**src/rtl/fetch_unit.sv**
```systemverilog
// Instruction fetch stage: owns the PC, reads instruction memory through a
// request/valid handshake and hands each instruction to the control unit.
module fetch_unit #(
    parameter logic [15:0] RESET_PC = 16'h0000
) (
    input  logic        clk,
    input  logic        rst,
    output logic        imem_req,
    output logic [15:0] imem_addr,
    input  logic [15:0] imem_rdata,
    input  logic        imem_valid,
    input  logic        pc_2_en,
    input  logic        branch_en,
    input  logic [15:0] branch_target,
    output logic [15:0] instruction,
    output logic        inst_load,
    output logic [15:0] pc,
    output logic        align_err
);

    typedef enum logic [1:0] {
        IDLE   = 2'd0,
        FETCH  = 2'd1,
        ISSUED = 2'd2
    } state_t;

    state_t state;

    function automatic logic [15:0] pc_plus_2(input logic [15:0] cur);
        return cur + 16'd2;
    endfunction

    // Request is decoded from the state register, so reset drops it at once.
    assign imem_req  = (state == FETCH);
    assign imem_addr = pc;

    always_ff @(posedge clk or posedge rst) begin
        if (rst) begin
            state       <= IDLE;
            pc          <= RESET_PC;
            instruction <= 16'h0000;
            inst_load   <= 1'b0;
            align_err   <= 1'b0;
        end else begin
            inst_load <= 1'b0;
            align_err <= 1'b0;
            case (state)
                IDLE: begin
                    state <= FETCH;
                end
                FETCH: begin
                    if (imem_valid) begin
                        instruction <= imem_rdata;
                        inst_load   <= 1'b1;
                        state       <= ISSUED;
                    end
                end
                ISSUED: begin
                    // Branch beats sequential advance; an odd target is realigned and flagged.
                    if (branch_en) begin
                        pc        <= {branch_target[15:1], 1'b0};
                        align_err <= branch_target[0];
                        state     <= FETCH;
                    end else if (pc_2_en) begin
                        pc    <= pc_plus_2(pc);
                        state <= FETCH;
                    end
                end
                default: begin
                    state <= IDLE;
                end
            endcase
        end
    end

endmodule
```
**config.mk**
```make
export PLATFORM = asap7
export DESIGN_NAME = fetch_unit
export DESIGN_NICKNAME = d
export VERILOG_FILES = /design/src/rtl/fetch_unit.sv
export SDC_FILE = /design/constraint.sdc
export NUM_CORES = 1
export LEC_CHECK = 0
export BUFFER_PORTS_ARGS = -buffer_cell BUFx4_ASAP7_75t_R
export CORE_MARGIN = 1
export CORE_UTILIZATION = 37
export CORNER = BC
export CTS_BUF_LIST = BUFx16f_ASAP7_75t_R
export DETAILED_ROUTE_END_ITERATION = 6
export PLACE_DENSITY = 0.66
export SYNTH_ARGS = -nofsm -noshare
export SYNTH_HDL_FRONTEND = slang
export SYNTH_SLANG_ARGS = --single-unit
```
**constraint.sdc**
```tcl
# times in ps, capacitances in fF
create_clock -name clk -period 184 [get_ports clk]
set_input_delay 9.2 -clock clk [delete_from_list [all_inputs] [get_ports clk]]
set_output_delay 9.2 -clock clk [all_outputs]
set_load 1 [all_outputs]
```
**asap7_excerpts/config.mk**
```make
# From asap7/config.mk (excerpt)
# A value set with ?= is a default, which the design's own settings replace.
export DONT_USE_CELLS          = *x1p*_ASAP7* *xp*_ASAP7*
export DONT_USE_CELLS          += SDF* ICG*
export MIN_ROUTING_LAYER       ?= M2
export MIN_CLK_ROUTING_LAYER   ?= M4
export MAX_ROUTING_LAYER       ?= M7
```
**asap7_excerpts/tech.lef**
```lef
# From asap7/lef/asap7_tech_1x_201209.lef (excerpt)
LAYER M2
  TYPE ROUTING ;
  DIRECTION HORIZONTAL ;
  WIDTH 0.018 ;
  PITCH 0.045 0.036 ;
END M2
LAYER M3
  TYPE ROUTING ;
  DIRECTION VERTICAL ;
  PITCH 0.036 ;
  WIDTH 0.018 ;
END M3
LAYER M4
  TYPE ROUTING ;
  DIRECTION HORIZONTAL ;
  PITCH 0.048 ;
  WIDTH 0.024 ;
END M4
LAYER M5
  TYPE ROUTING ;
  DIRECTION VERTICAL ;
  PITCH 0.048 ;
  WIDTH 0.024 ;
END M5
LAYER M6
  TYPE ROUTING ;
  DIRECTION HORIZONTAL ;
  PITCH 0.064 ;
  WIDTH 0.032 ;
END M6
LAYER M7
  TYPE ROUTING ;
  DIRECTION VERTICAL ;
  PITCH 0.064 ;
  WIDTH 0.032 ;
  TYPE ROUTING ;
  DIRECTION VERTICAL ;
END M7
# From asap7/lef/asap7sc7p5t_28_R_1x_220121a.lef (excerpt)
SITE asap7sc7p5t
  CLASS CORE ;
  SIZE 0.054 BY 0.270 ;
END asap7sc7p5t
```
**asap7_excerpts/setRC.tcl**
```tcl
# From asap7/setRC.tcl (excerpt)
# Resistance in kohm and capacitance in fF, per um of wire. Final timing uses extracted values instead.
set_layer_rc -layer M2 -resistance 4.62311E-02 -capacitance 1.84542E-01
set_layer_rc -layer M3 -resistance 3.63251E-02 -capacitance 1.53955E-01
set_layer_rc -layer M4 -resistance 2.03083E-02 -capacitance 1.89434E-01
set_layer_rc -layer M5 -resistance 1.93005E-02 -capacitance 1.71593E-01
set_layer_rc -layer M6 -resistance 1.18619E-02 -capacitance 1.76146E-01
set_layer_rc -layer M7 -resistance 1.25311E-02 -capacitance 1.47030E-01
set_wire_rc -signal -resistance 3.23151E-02 -capacitance 1.73323E-01
set_wire_rc -clock -resistance 5.13971E-02 -capacitance 1.44549E-01
```
**asap7_excerpts/cells.lib**
```liberty
/* Parts of the Liberty data used for synthesis and timing (excerpt, values as in the source). It
   holds, for a selection of cell families, the type with the most instances after synthesis (run
   1). Some cells of the worst setup path after layout (run 1) are included. Delay tables are given
   for some arcs of that path, cut to the rows and columns near its slews and loads. Of an arc's
   conditions, only those that set its delay on the path are kept. Units and nominal conditions, the
   same in each file, are given once. Other cells, attributes and tables are omitted. */
/* asap7/lib/NLDM/asap7sc7p5t_AO_RVT_FF_nldm_211120.lib.gz */
library (asap7sc7p5t_AO_RVT_FF_nldm_211120) {
  delay_model : table_lookup;
  capacitive_load_unit (1,ff);
  leakage_power_unit : "1pW";
  time_unit : "1ps";
  voltage_unit : "1V";
  nom_temperature : 0;
  nom_voltage : 0.77;
  operating_conditions (PVT_0P77V_0C) {
    process : 1;
    temperature : 0;
    voltage : 0.77;
  }
  lu_table_template (delay_template_7x7_x1) {
    variable_1 : input_net_transition;
    variable_2 : total_output_net_capacitance;
  }
  cell (AO21x1_ASAP7_75t_R) {
    area : 0.08748;
    pin (Y) {
      direction : output;
      function : "(A1 * A2) + (B)";
      timing () {
        related_pin : "A2";
        timing_sense : positive_unate;
        timing_type : combinational;
        cell_fall (delay_template_7x7_x1) {
          index_1 ("5, 10, 20");
          index_2 ("0.72, 1.44");
          values ( \
            "13.5205, 15.6911", \
            "14.8948, 17.0571", \
            "17.4909, 19.6835" \
          );
        }
      }
    }
    pin (A1) {
      direction : input;
      capacitance : 0.620008;
      rise_capacitance : 0.620008;
      fall_capacitance : 0.611597;
    }
    pin (A2) {
      direction : input;
      capacitance : 0.634173;
      rise_capacitance : 0.634173;
      fall_capacitance : 0.634001;
    }
    pin (B) {
      direction : input;
      capacitance : 0.634463;
      rise_capacitance : 0.626818;
      fall_capacitance : 0.634463;
    }
  }
  cell (AO22x1_ASAP7_75t_R) {
    area : 0.13122;
    pin (Y) {
      direction : output;
      function : "(A1 * A2) + (B1 * B2)";
      timing () {
        related_pin : "A2";
        timing_sense : positive_unate;
        timing_type : combinational;
        when : "(A1 * !B1 * B2)";
        cell_fall (delay_template_7x7_x1) {
          index_1 ("5, 10");
          index_2 ("0.72, 1.44");
          values ( \
            "17.6512, 19.9979", \
            "18.7725, 21.125" \
          );
        }
      }
    }
    pin (A1) {
      direction : input;
      capacitance : 0.415121;
      rise_capacitance : 0.415121;
      fall_capacitance : 0.414887;
    }
    pin (A2) {
      direction : input;
      capacitance : 0.451093;
      rise_capacitance : 0.445555;
      fall_capacitance : 0.451093;
    }
    pin (B1) {
      direction : input;
      capacitance : 0.439486;
      rise_capacitance : 0.439486;
      fall_capacitance : 0.434294;
    }
    pin (B2) {
      direction : input;
      capacitance : 0.466129;
      rise_capacitance : 0.466129;
      fall_capacitance : 0.465552;
    }
  }
}
/* asap7/lib/NLDM/asap7sc7p5t_INVBUF_RVT_FF_nldm_220122.lib.gz */
library (asap7sc7p5t_INVBUF_RVT_FF_nldm_211120) {
  lu_table_template (delay_template_7x7_x1) {
    variable_1 : input_net_transition;
    variable_2 : total_output_net_capacitance;
  }
  cell (BUFx2_ASAP7_75t_R) {
    area : 0.0729;
    leakage_power () {
      value : 86.9786;
    }
    pin (Y) {
      direction : output;
      function : "A";
    }
    pin (A) {
      direction : input;
      capacitance : 0.577042;
      rise_capacitance : 0.577042;
      fall_capacitance : 0.576706;
    }
  }
  cell (BUFx3_ASAP7_75t_R) {
    area : 0.08748;
    pin (Y) {
      direction : output;
      function : "A";
      timing () {
        related_pin : "A";
        timing_sense : positive_unate;
        timing_type : combinational;
        cell_fall (delay_template_7x7_x1) {
          index_1 ("10, 20, 40");
          index_2 ("2.88, 5.76");
          values ( \
            "15.4008, 18.1104", \
            "18.4813, 21.196", \
            "23.1935, 26.0286" \
          );
        }
      }
    }
    pin (A) {
      direction : input;
      capacitance : 0.693513;
      rise_capacitance : 0.693366;
      fall_capacitance : 0.693513;
    }
  }
  cell (INVx1_ASAP7_75t_R) {
    area : 0.04374;
    leakage_power () {
      value : 32.6162;
    }
    pin (Y) {
      direction : output;
      function : "!A";
    }
    pin (A) {
      direction : input;
      capacitance : 0.683716;
      rise_capacitance : 0.683678;
      fall_capacitance : 0.683716;
    }
  }
}
/* asap7/lib/NLDM/asap7sc7p5t_OA_RVT_FF_nldm_211120.lib.gz */
library (asap7sc7p5t_OA_RVT_FF_nldm_211120) {
  cell (OA21x2_ASAP7_75t_R) {
    area : 0.10206;
    leakage_power () {
      value : 118.393;
    }
    pin (Y) {
      direction : output;
      function : "(A1 * B) + (A2 * B)";
    }
    pin (A1) {
      direction : input;
      capacitance : 0.618357;
      rise_capacitance : 0.61012;
      fall_capacitance : 0.618357;
    }
    pin (A2) {
      direction : input;
      capacitance : 0.64849;
      rise_capacitance : 0.64849;
      fall_capacitance : 0.648421;
    }
    pin (B) {
      direction : input;
      capacitance : 0.636321;
      rise_capacitance : 0.636321;
      fall_capacitance : 0.629252;
    }
  }
}
/* asap7/lib/NLDM/asap7sc7p5t_SIMPLE_RVT_FF_nldm_211120.lib.gz */
library (asap7sc7p5t_SIMPLE_RVT_FF_nldm_250407) {
  lu_table_template (delay_template_7x7) {
    variable_1 : input_net_transition;
    variable_2 : total_output_net_capacitance;
  }
  cell (OR2x2_ASAP7_75t_R) {
    area : 0.08748;
    cell_leakage_power : 106.799;
    leakage_power () {
      value : 106.799;
    }
    pin (Y) {
      direction : output;
      function : "(A) + (B)";
    }
    pin (A) {
      direction : input;
      capacitance : 0.574119;
      rise_capacitance : 0.561511;
      fall_capacitance : 0.574119;
    }
    pin (B) {
      direction : input;
      capacitance : 0.572042;
      rise_capacitance : 0.572042;
      fall_capacitance : 0.571471;
    }
  }
  cell (OR5x2_ASAP7_75t_R) {
    area : 0.13122;
    pin (Y) {
      direction : output;
      function : "(A) + (B) + (C) + (D) + (E)";
      timing () {
        related_pin : "E";
        timing_sense : positive_unate;
        timing_type : combinational;
        cell_fall (delay_template_7x7) {
          index_1 ("20, 40");
          index_2 ("1.44, 2.88");
          values ( \
            "41.0687, 44.6497", \
            "43.5211, 47.094" \
          );
        }
      }
    }
    pin (A) {
      direction : input;
      capacitance : 0.567263;
      rise_capacitance : 0.567263;
      fall_capacitance : 0.565762;
    }
    pin (B) {
      direction : input;
      capacitance : 0.522543;
      rise_capacitance : 0.511176;
      fall_capacitance : 0.522543;
    }
    pin (C) {
      direction : input;
      capacitance : 0.520554;
      rise_capacitance : 0.508496;
      fall_capacitance : 0.520554;
    }
    pin (D) {
      direction : input;
      capacitance : 0.52043;
      rise_capacitance : 0.507623;
      fall_capacitance : 0.52043;
    }
    pin (E) {
      direction : input;
      capacitance : 0.562403;
      rise_capacitance : 0.54886;
      fall_capacitance : 0.562403;
    }
  }
}
/* asap7/lib/NLDM/asap7sc7p5t_SEQ_RVT_FF_nldm_220123.lib */
library (asap7sc7p5t_SEQ_RVT_FF_nldm_220123) {
  lu_table_template (delay_template_7x7) {
    variable_1 : input_net_transition;
    variable_2 : total_output_net_capacitance;
  }
  cell (DFFASRHQNx1_ASAP7_75t_R) {
    area : 0.37908;
    leakage_power () {
      value : 190.671;
    }
    pin (QN) {
      direction : output;
      function : "IQN";
      timing () {
        related_pin : "CLK";
        timing_sense : non_unate;
        timing_type : rising_edge;
        cell_fall (delay_template_7x7) {
          index_1 ("5, 10, 20");
          index_2 ("0.72, 1.44, 2.88");
          values ( \
            "36.5224, 40.4407, 46.7566", \
            "38.0546, 41.9779, 48.2945", \
            "40.8568, 44.7739, 51.0991" \
          );
        }
      }
    }
    pin (CLK) {
      direction : input;
      capacitance : 0.503152;
      rise_capacitance : 0.503152;
      fall_capacitance : 0.502958;
    }
    pin (D) {
      direction : input;
      capacitance : 0.623429;
      rise_capacitance : 0.623429;
      fall_capacitance : 0.620511;
    }
    pin (RESETN) {
      direction : input;
      capacitance : 0.802909;
      rise_capacitance : 0.802909;
      fall_capacitance : 0.800303;
    }
    pin (SETN) {
      direction : input;
      capacitance : 1.16446;
      rise_capacitance : 1.16211;
      fall_capacitance : 1.16446;
    }
    ff (IQN,IQNN) {
      clear : "!SETN";
      clocked_on : "CLK";
      next_state : "!D";
      preset : "!RESETN";
    }
  }
}
```
== Word-level counts from Yosys, hierarchy flattened ==
Index checks and enable logic that the tools add are counted.
Word-level totals
  register bits: 36
  input port bits: 37
  output and inout bits: 51
  logic and storage cells: 25
Cells by class
  $add $sub $neg: 1
  equal/unequal tests: 4
  mux-type cells: 10
  reductions and logical operators: 5
Operators by type and width (count)
  $mux W16: 2
  $add A16 B2 Y16 const B: 1
  $mux W2: 3
  $pmux W2 S3: 1
  $reduce_and A2 Y1: 3
  $mux W1: 4
  $ne A3 B3 Y1 const B: 1
  $eq A2 B1 Y1 const B: 1
  $eq A2 B2 Y1 const B: 1
  $logic_not A2 Y1: 1
  $ne A2 B1 Y1 const B: 1
  $reduce_bool A2 Y1: 1

== Longest topological paths before layout ==
Gate-level depths: netlist (run 1).
  depth in word-level cells: 3
  gate-level depth with buffers: 5

== Worst setup path after synthesis (run 1) ==
Ideal clock, no wire load.
  path type: register -> register
  start: register pc[1] (netlist: imem_addr[1])
  end: register pc[14] (netlist: imem_addr[14])
  arrival time: 173.9 ps
  data required time: 169.3 ps
  path slack: -4.6 ps
  stages on the path, launching flop included: 6
  period minus slack after synthesis: 188.6 ps
  cells stage by stage: DFFASRHQNx1 > OR5x2 > BUFx6f > OR4x1 > OAI22x1 > AO22x2
Between the ends
  cells in the longest elaborated chain, start to end: 3
RTL lines
  start, declared: line 17  | output logic [15:0] pc,
  start signal, assigned: line 61  | pc <= {branch_target[15:1], 1'b0};
  start signal, assigned: line 65  | pc <= pc_plus_2(pc);
  $add A16 B2 Y16: line 30  | return cur + 16'd2;
  $mux W16: line 64  | end else if (pc_2_en) begin
  $mux W16: line 60  | if (branch_en) begin
No other way between the ends. The select of a mux whose other input is x is not followed.
A chain may end at the register's enable or synchronous reset.

== Worst setup path in the final report (run 1) ==
  start: register pc[5] (netlist: imem_addr[5])
  end: register pc[10] (netlist: imem_addr[10])
Same word-level chain as after synthesis.

== Use of the excerpt's cells after synthesis (run 1) ==
Cells by type
  INVx1: count 41, total area 1.793 µm²
  DFFASRHQNx1: count 35, total area 13.268 µm²
  BUFx2: count 23, total area 1.677 µm²
  OA21x2: count 20, total area 2.041 µm²
  OR2x2: count 18, total area 1.575 µm²
  AO21x1: count 15, total area 1.312 µm²
  AO22x1: count 11, total area 1.443 µm²
  BUFx3: count 2, total area 0.175 µm²
  OR5x2: count 1, total area 0.131 µm²
  other types (23): count 55, total area 5.992 µm²
  total: count 221, total area 29.408 µm²

== Cell delays on the worst setup path of the routed design (run 1) ==
With extracted wires. A load is pins plus wire; the timer also models wire resistance, so a delay can differ from the table's value at that load.
Launch
  path type: register -> register
  clock arrival at the launching flip-flop: 31.8 ps
Arcs
  DFFASRHQNx1: pins CLK -> QN, edge in and out rise -> fall, input wire delay 0.0 ps, input slew 9.1 ps, fanout 2, output load 1.63 fF, arc delay 42.5 ps
  OR5x2: pins E -> Y, edge in and out fall -> fall, input wire delay 0.1 ps, input slew 20.2 ps, fanout 3, output load 2.87 fF, arc delay 44.5 ps
  BUFx3: pins A -> Y, edge in and out fall -> fall, input wire delay 0.3 ps, input slew 18.0 ps, fanout 5, output load 4.26 fF, arc delay 19.0 ps
  OR3x4: pins C -> Y, edge in and out fall -> fall, input wire delay 0.2 ps, input slew 11.0 ps, fanout 1, output load 0.67 fF, arc delay 32.7 ps
  AO21x1: pins A2 -> Y, edge in and out fall -> fall, input wire delay 0.0 ps, input slew 11.0 ps, fanout 1, output load 0.52 fF, arc delay 14.5 ps
  AO22x1: pins A2 -> Y, edge in and out fall -> fall, input wire delay 0.0 ps, input slew 7.2 ps, fanout 1, output load 0.67 fF, arc delay 18.0 ps
End of the path
  arrival time: 203.7 ps
  data required time: 209.2 ps
  path slack: 5.5 ps

==> metrics.yaml, run 1 <==
fp.dieW_um: 10.9
crit_type: "reg2reg"
detail_route.wl_per_cell_um: 1.68
max_freq_mhz: 5600
track_usage: 0.0695
initial_core_util: 0.384
fin_crit_sh: 0.970
clock-sinks: 35
vias: 2430
rsz0062_at_grt: "false"
clockBufferDepth: 2
tightestPinTransition_ps: 78.4
slowest_delay_ps: 45
area_growth_pct: 46.4
leakage_nw: 23.5
gr-total-overflow: 0
tritoncts.num_buffers: 5
arrival_ps: 204
p_per_area_nw_per_um2: 43600
ys_top_cells_by_count: "INVx1, DFFASRHQNx1, BUFx2"
yosys.area.top_type: "DFFASRHQNx1"
cp_top_family: "simple AND/OR/NAND/NOR gates"
clock_skew_ps: 2.69
remaining_drc_errors: 0
grt_max_degree: 36
ys_seq_elements: 35
ys_warn_count: 1
root_buffer: "BUFx16f"
slew_headroom: 0.755
synth.distinct_cells: 32
grt_first_pass_wirelength_mm: 1.08
start_kind: "flop"
synthTopCellsByArea: "DFFASRHQNx1, OA21x2, INVx1"
fin_cells: 406
die_h_um: 10.9
hpwl_um: 512
clk_pin_slew_worst_paths_ps: 9
synth_most_common_cell: "INVx1"
postSynthCellCount: 221
min_period_ps: 178
path_buf_inv: 1
gp_congestion: 0.519
grt.busiest_layer: "M2"
hold_slack_ps: 1.49
drt_iter0_drc: 67
core_um2: 76.5
nNetsFinal: 378
grt.m3_usage: 0.117
finalSetupViolations: 0
insertion_delay_ps: 32
hold_path_class: "in2reg"
use_m4: 0.0351
first_pass_iters: 3
grt_use_m2: 0.168
synth_top_area_frac: 0.451
yosysSeqAreaShare: 0.451
cp_max_fo: 5
post_synth.cell_area_avg_um2: 0.133
rows: 32
n_antenna_cell: 0
crit_chain: "OR5x2 > BUFx3 > OR3x4 > AO21x1 > AO22x1"
htreeDepth: 2
post-cts-setup-buffer-count: 0
vias_per_cell: 5.99
nFillCells: 431
drive_gt1_frac: 0.477
drv_cap: 0
grt_pass1_vias: 2263
cts_tree: "built"
drtAntennaViolNets: 0
finalHoldViolCount: 0
syn_area_um2: 29.4
io_buffers: 85
status: "complete, no violations"
final_max_slew_viol_count: 0
crit_path_end_kind: "flop"
ioPinCount: 88
peakVddDrop_mv: 9.08
die_area_um2: 119
cp_data_required_time_ps: 209
async_flop_share: 1.00
routed_wl_um: 681
cp_slowest_cell: "OR5x2"
placed_cells: 397
synthFlopType: "DFFASRHQNx1"
tightest hold or removal path, delay by kind of cell:
family,cells,cell delay [ps]
AO/OA/AOI/OAI,2,19
buffers and inverters,1,15
layout make-up:
| class | instances | area, µm² | share of cell area |
|---|---|---|---|
| clock buffer | 5 | 1.60 | 0.0373 |
| clock inverter | 3 | 0.190 | 0.00440 |
| inverter | 42 | 1.85 | 0.0430 |
| multi-input combinational | 116 | 12.2 | 0.284 |
| sequential | 35 | 13.3 | 0.308 |
| tap | 64 | 1.87 | 0.0434 |
| tie | 37 | 1.62 | 0.0376 |
| timing repair buffer | 104 | 10.4 | 0.243 |
worst paths after layout:
kind / startpoint / endpoint / slack, ps / cells after the start
worst min register to register: instruction[3] / instruction[3] / 49 / 2
worst max register to register: imem_addr[5] / imem_addr[10] / 6 / 5
min in group asynchronous: rst / instruction[5] / 11 / 3
max in group asynchronous: rst / imem_addr[1] / 155 / 3
worst min-delay path: imem_valid / state[0] / 1 / 3
worst max-delay path: imem_addr[5] / imem_addr[10] / 6 / 5
metal layers:
layer / vias to the layer above / wire length (µm) / part of all wire
M6: 0 / 0 / 0
M3: 147 / 290 / 0.43
M1: 928 / - / -
M4: 31 / 70 / 0.10
M5: 0 / 30 / 0.044
M7: - / 0 / 0
M2: 1324 / 290 / 0.43
power breakdown:
group          leakage (nW)  total [mW]  internal [mW]  switching (mW)
clock                  1.74       0.381          0.253           0.128
sequential             4.09       0.549          0.478          0.0714
combinational          17.7       0.948          0.567           0.381
stage by stage:
step / power (mW) / instance area, µm² / setup slack, ps / utilization / TNS (ps)
6_report: 1.88 / 43.0 / 5.54 / 0.563 / 0
5_1_grt: 1.94 / 43.0 / 3.10 / 0.563 / 0
4_1_cts: 1.89 / 43.0 / 2.66 / 0.563 / 0
3_5_place_dp: 1.50 / 41.2 / 3.46 / 0.538 / 0
3_3_place_gp: 1.50 / 41.2 / 6.76 / 0.538 / 0
2_1_floorplan: 1.08 / 30.9 / -4.63 / - / -9.49
placed cells by master, fill, tap and decap left out, types with 3 or more instances in the layout:
cell         count
BUFx16f          5
AO32x1           4
BUFx3           16
DFFASRHQNx1     35
TIEHIx1         35
INVx1           41
NOR2x1           4
OR2x2           18
OR4x1            8
BUFx4           85
OR3x4            3
AND3x1           4
OA21x2          20
AO22x1          11
INVx2            3
AO21x1          15
OR3x1            6
NOR3x1           3
AO22x2           3
flip-flops by register name, indices dropped and copies added, names as in the netlist:
signal / flops
imem_addr: 15
inst_load: 1
align_err: 1
state: 2
instruction: 16
what timing repair did:
item | 4_1_cts | 5_1_grt
setup endpoints to repair | 0 | 2
hold buffers | 1 | 0
hold endpoints to repair | 1 | 0
gates resized for setup | 0 | 0
cells by family after synthesis:
family | after synthesis | synth area share
buffers and inverters | 68 | 0.131
AOI/OAI and AO/OA | 61 | 0.229
and+or+nand+nor | 55 | 0.186
DFF | 35 | 0.451
other | 2 | 0.00297
No activity file was read; power rests on OpenSTA's default activity.
==> inputs of run 2 (changes only) <==
==> config.mk (replaced) <==
export PLATFORM = asap7
export DESIGN_NAME = fetch_unit
export DESIGN_NICKNAME = d
export VERILOG_FILES = /design/src/rtl/fetch_unit.sv
export SDC_FILE = /design/constraint.sdc
export NUM_CORES = 1
export LEC_CHECK = 0
export CORE_MARGIN = 1
export CORE_UTILIZATION = 37
export CORNER = BC
export CTS_BUF_LIST = BUFx16f_ASAP7_75t_R
export DETAILED_ROUTE_END_ITERATION = 6
export DONT_BUFFER_PORTS = 1
export SYNTH_ARGS = -nofsm -noshare
export SYNTH_HDL_FRONTEND = slang
export SYNTH_SLANG_ARGS = --single-unit
==> constraint.sdc (replaced) <==
# times in ps, capacitances in fF
create_clock -name clk -period 210 [get_ports clk]
set_input_delay 10.5 -clock clk [delete_from_list [all_inputs] [get_ports clk]]
set_output_delay 10.5 -clock clk [all_outputs]
set_load 1 [all_outputs]
==> metrics.yaml, run 2 (synthesis results as in run 1) <==
post-cts-setup-buffer-count: 0
hpwl_um: 445
area_growth_pct: 22.0
total_power_mw: 1.32
grt.m3_usage: 0.132
n_antenna_cell: 0
cp_slowest_cell: "OR5x2"
clockBufferDepth: 2
start_kind: "flop"
status: "complete, no violations"
die_h_um: 10.9
nFillCells: 413
tightestPinTransition_ps: 93.5
hold_slack_ps: 1.20
grt_first_pass_wirelength_um: 998
rsz0062_at_grt: "false"
nNetsFinal: 317
slowest_delay_ps: 61
root_buffer: "BUFx16f"
multi_input_area_um2: 12.2
drive_gt1_frac: 0.363
stdcell_area_um2: 35.9
cp_top_family: "simple AND/OR/NAND/NOR gates"
post-route-util: 0.469
wl_m4_um: 59
cp_data_required_time_ps: 227
crit_path_end_kind: "flop"
regArea_um2: 13.3
p_per_area_nw_per_um2: 36800
slew_headroom: 0.708
core_um2: 76.5
grt.busiest_layer: "M3"
hold_path_class: "in2async"
min_period_ps: 194
use_m4: 0.0271
track_usage: 0.0646
leakage_nw: 17.0
arrival_ps: 212
regMostFlops: "instruction"
fin_crit_sh: 0.926
final_common_cell: "INVx1"
grt_use_m2: 0.129
grt_pass1_vias: 2090
peakVddDrop_mv: 8.29
ioPinCount: 88
m2Wirelength_um: 231
finalWorstSetupSlack_ps: 15.5
io_buffers: 0
first_pass_iters: 2
cp_max_fo: 14
cts_tree: "built"
clock-sinks: 35
detail_route.wl_per_cell_um: 1.83
remaining_drc_errors: 0
placed_cells: 300
max_freq_mhz: 5140
die_area_um2: 119
drv_cap: 0
crit_chain: "OR5x2 > OR4x1 > NAND3x1 > AND3x1"
path_buf_inv: 0
drt_iter0_drc: 13
vias_per_cell: 6.13
rows: 32
finalSetupViolations: 0
drtAntennaViolNets: 0
finalSetupTns_ps: 0
initial_core_util: 0.384
vias: 2116
htreeDepth: 2
tritoncts.num_buffers: 5
routed_wl_um: 631
fp.dieW_um: 10.9
fin_cells: 345
gr-total-overflow: 0
m3_length_um: 296
final_cell_mix: "INVx1, BUFx2, DFFASRHQNx1, TIEHIx1, OA21x2"
grt_max_degree: 36
largest_reg_flops: 16
pre_cts_ws_ps: 18.5
clk_pin_slew_worst_paths_ps: 9
crit_type: "reg2reg"
insertion_delay_ps: 32
clock_skew_ps: 2.02
dpl-instance-area_um2: 31.3
finalHoldViolCount: 0
gp_congestion: 0.493
regToRegSetupSlack_ps: 16
final_max_slew_viol_count: 0
run 2: cell types whose count changed in the layout (fill, tap and decap cells not counted):
cell    delta
INVx4      +2
INVx3      -1
BUFx6f     -2
BUFx2     +36
BUFx3     -10
INVx2      -1
BUFx4     -85
run 2: final timing paths:
check | startpoint | endpoint | depth (start not counted)
worst max-delay path | imem_addr[4] | imem_addr[13] | 4
worst min-delay path | rst | instruction[15] | 3
worst max register to register | imem_addr[4] | imem_addr[13] | 4
worst min register to register | instruction[10] | instruction[10] | 2
max in group asynchronous | rst | instruction[14] | 3
min in group clk | branch_en | imem_addr[13] | 2
run 2: final cells by class:
class / instances / share of cell area
flip-flops and latches: 35 / 0.370
multi-input cells: 116 / 0.340
repair buffers: 43 / 0.0898
well taps: 64 / 0.0520
inverters: 42 / 0.0516
tie cells: 37 / 0.0451
clock buffers: 5 / 0.0447
clock inverters: 3 / 0.00650
run 2: report_power, final:
part           internal (mW)  switching [mW]  leakage [nW]
combinational          0.220           0.266          11.1
clock                  0.224           0.117          1.79
sequential             0.418          0.0767          4.09
run 2: layer usage:
metal | part of all wire | vias to the layer above
M6 | 0 | 0
M7 | 0 | -
M3 | 0.47 | 124
M4 | 0.094 | 64
M2 | 0.37 | 1122
M1 | - | 806
M5 | 0.070 | 0
run 2: worst min-delay path, delay by kind of cell:
kind	cells	cell delay, ps
buffers and inverters	3	47
run 2: what timing repair did:
item,CTS,global route
gates resized for setup,0,0
hold endpoints to repair,66,0
hold buffers,37,0
==> inputs of run 3 (changes only) <==
--- a/config.mk
+++ b/config.mk
@@ -5,10 +5,11 @@
 export SDC_FILE = /design/constraint.sdc
 export NUM_CORES = 1
 export LEC_CHECK = 0
+export ABC_AREA = 1
 export CORE_MARGIN = 1
-export CORE_UTILIZATION = 37
+export CORE_UTILIZATION = 30
 export CORNER = BC
-export CTS_BUF_LIST = BUFx16f_ASAP7_75t_R
+export CTS_BUF_LIST = BUFx8_ASAP7_75t_R
 export DETAILED_ROUTE_END_ITERATION = 6
 export DONT_BUFFER_PORTS = 1
 export SYNTH_ARGS = -nofsm -noshare
==> metrics.yaml, run 3 <==
finalHoldViolCount: 0
start_kind: "flop"
routed_wl_um: 715
finalSetupViolations: 0
finalSetupTns_ps: 0
yosysSeqAreaShare: 0.418
ys_top_cells_by_count: "INVx1, DFFASRHQNx1, NAND2x1"
htreeDepth: 2
vias: 2363
grt_max_degree: 36
slew_headroom: 0.758
synth_compound_area_frac: 0.214
yosys.area.top_type: "DFFASRHQNx1"
track_usage: 0.0606
grt_first_pass_wirelength_mm: 1.15
hpwl_um: 506
clk_pin_slew_worst_paths_ps: 13
hold_slack_ps: 0.380
ioPinCount: 88
ys_warn_count: 1
dpl-instance-area_um2: 33.6
rows: 37
arrival_ps: 218
io_buffers: 0
fin_crit_sh: 0.927
leakage_nw: 19.6
fin_cells: 427
nFillCells: 540
drive_gt1_frac: 0.343
drt_iter0_drc: 37
multi_input_area_um2: 14.0
gp_congestion: 0.526
regArea_um2: 13.3
core_um2: 102
first_pass_iters: 4
synth.distinct_cells: 27
area_growth_pct: 28.9
cp_data_required_time_ps: 233
n_antenna_cell: 0
clock-sinks: 35
synth_top_area_frac: 0.418
die_area_um2: 151
gr-total-overflow: 0
cp_max_fo: 8
synthTopCellsByArea: "DFFASRHQNx1, OAI21x1, NAND2x1"
synth_most_common_cell: "INVx1"
fp.dieW_um: 12.3
syn_area_um2: 31.7
cts_tree: "built"
placed_cells: 335
ys_seq_elements: 35
peakVddDrop_mv: 8.66
synth-simple-area-share: 0.229
vias_per_cell: 5.53
hold_path_class: "in2async"
crit_type: "reg2reg"
final_max_slew_viol_count: 0
stdcell_area_um2: 40.9
nNetsFinal: 389
clockBufferDepth: 2
min_period_ps: 195
largest_reg_flops: 16
m3_length_um: 359
grt_use_m2: 0.115
drv_cap: 0
post-cts-setup-buffer-count: 0
async_flop_share: 1.00
post-route-util: 0.401
root_buffer: "BUFx8"
m2Wirelength_um: 235
clock_skew_ps: 2.01
rsz0062_at_grt: "false"
die_h_um: 12.3
tritoncts.num_buffers: 5
grt.busiest_layer: "M3"
detail_route.wl_per_cell_um: 1.67
crit_path_end_kind: "flop"
synthAdderAreaFrac: 0
p_per_area_nw_per_um2: 34100
final_common_cell: "BUFx2"
final_cell_mix: "BUFx2, INVx1, DFFASRHQNx1, TIEHIx1, NAND2x1"
remaining_drc_errors: 0
postSynthCellCount: 249
use_m4: 0.0330
drtAntennaViolNets: 0
grt.m3_usage: 0.129
status: "complete, no violations"
regMostFlops: "instruction"
initial_core_util: 0.311
tightestPinTransition_ps: 77.6
post_synth.cell_area_avg_um2: 0.127
wl_m4_um: 91
synth_xor_xnor_area_share: 0
synth_comb_area_leader: "simple AND/OR/NAND/NOR gates"
max_freq_mhz: 5140
grt_pass1_vias: 2433
insertion_delay_ps: 37
synthFlopType: "DFFASRHQNx1"
## run 3: changes by cell type in the layout (fill, tap and decap cells not counted), sizes merged, moves of 14 or more
cell,change
OA21,-15
OAI21,+19
NOR2,+14
NAND2,+26
BUF,+45
OR2,-16
## run 3: kinds of logic (layout without fill, tap and decap cells)
| family | Yosys count | count (layout) |
|---|---|---|
| AOI/OAI and AO/OA | 63 | 63 |
| buffers and inverters | 73 | 142 |
| DFF | 35 | 35 |
| other | 2 | 37 |
| and+or+nand+nor | 76 | 76 |
## run 3: worst paths after layout
| kind | start | end | slack, ps | cells after the start |
|---|---|---|---|---|
| setup / recovery | state[0] | imem_addr[9] | 15 | 8 |
| setup reg to reg | state[0] | imem_addr[9] | 15 | 8 |
| min in group clk | branch_en | imem_addr[7] | 3 | 3 |
| max in group asynchronous | rst | imem_addr[11] | 192 | 3 |
| hold reg to reg | instruction[5] | instruction[5] | 51 | 2 |
| hold / removal | rst | imem_addr[4] | 0.4 | 3 |
## run 3: worst max-delay path: stages, from the launching register on
cell and delay [ps]:
DFFASRHQNx1 53, NAND2x1 18, INVx1 14, NAND2x2 19
BUFx3 24, AOI21x1 9, BUFx2 15, AOI22x1 10
BUFx2 15
## run 3: per-layer routing
metal | vias to the layer above | share of wire
M1 | 932 | -
M2 | 1218 | 0.33
M3 | 165 | 0.50
M4 | 48 | 0.13
M5 | 0 | 0.039
M6 | 0 | 0
M7 | - | 0
## run 3: layout make-up
cell class	instances	share of cell area
tap	74	0.0528
clock buffer	5	0.0214
multi-input combinational	139	0.343
clock inverter	3	0.00678
inverter	46	0.0535
sequential	35	0.325
tie	37	0.0396
timing repair buffer	88	0.158
## run 3: what timing repair did
item	4_1_cts	5_1_grt
endpoints found under the hold margin	70	0
resized for setup	0	0
hold buffers	84	0
## run 3: through the flow
step                power [mW]  worst slack, ps
floorplan                 1.07             51.0
global placement          1.06             34.6
detailed placement        1.07             32.0
CTS                       1.40             17.3
global route              1.45             7.11
finish                    1.39             15.3
## run 3: where the power goes
part / switching, mW / total (mW) / internal [mW]
clock network: 0.105 / 0.223 / 0.118
logic: 0.374 / 0.654 / 0.279
registers: 0.101 / 0.516 / 0.415
total: 0.580 / 1.39 / 0.813
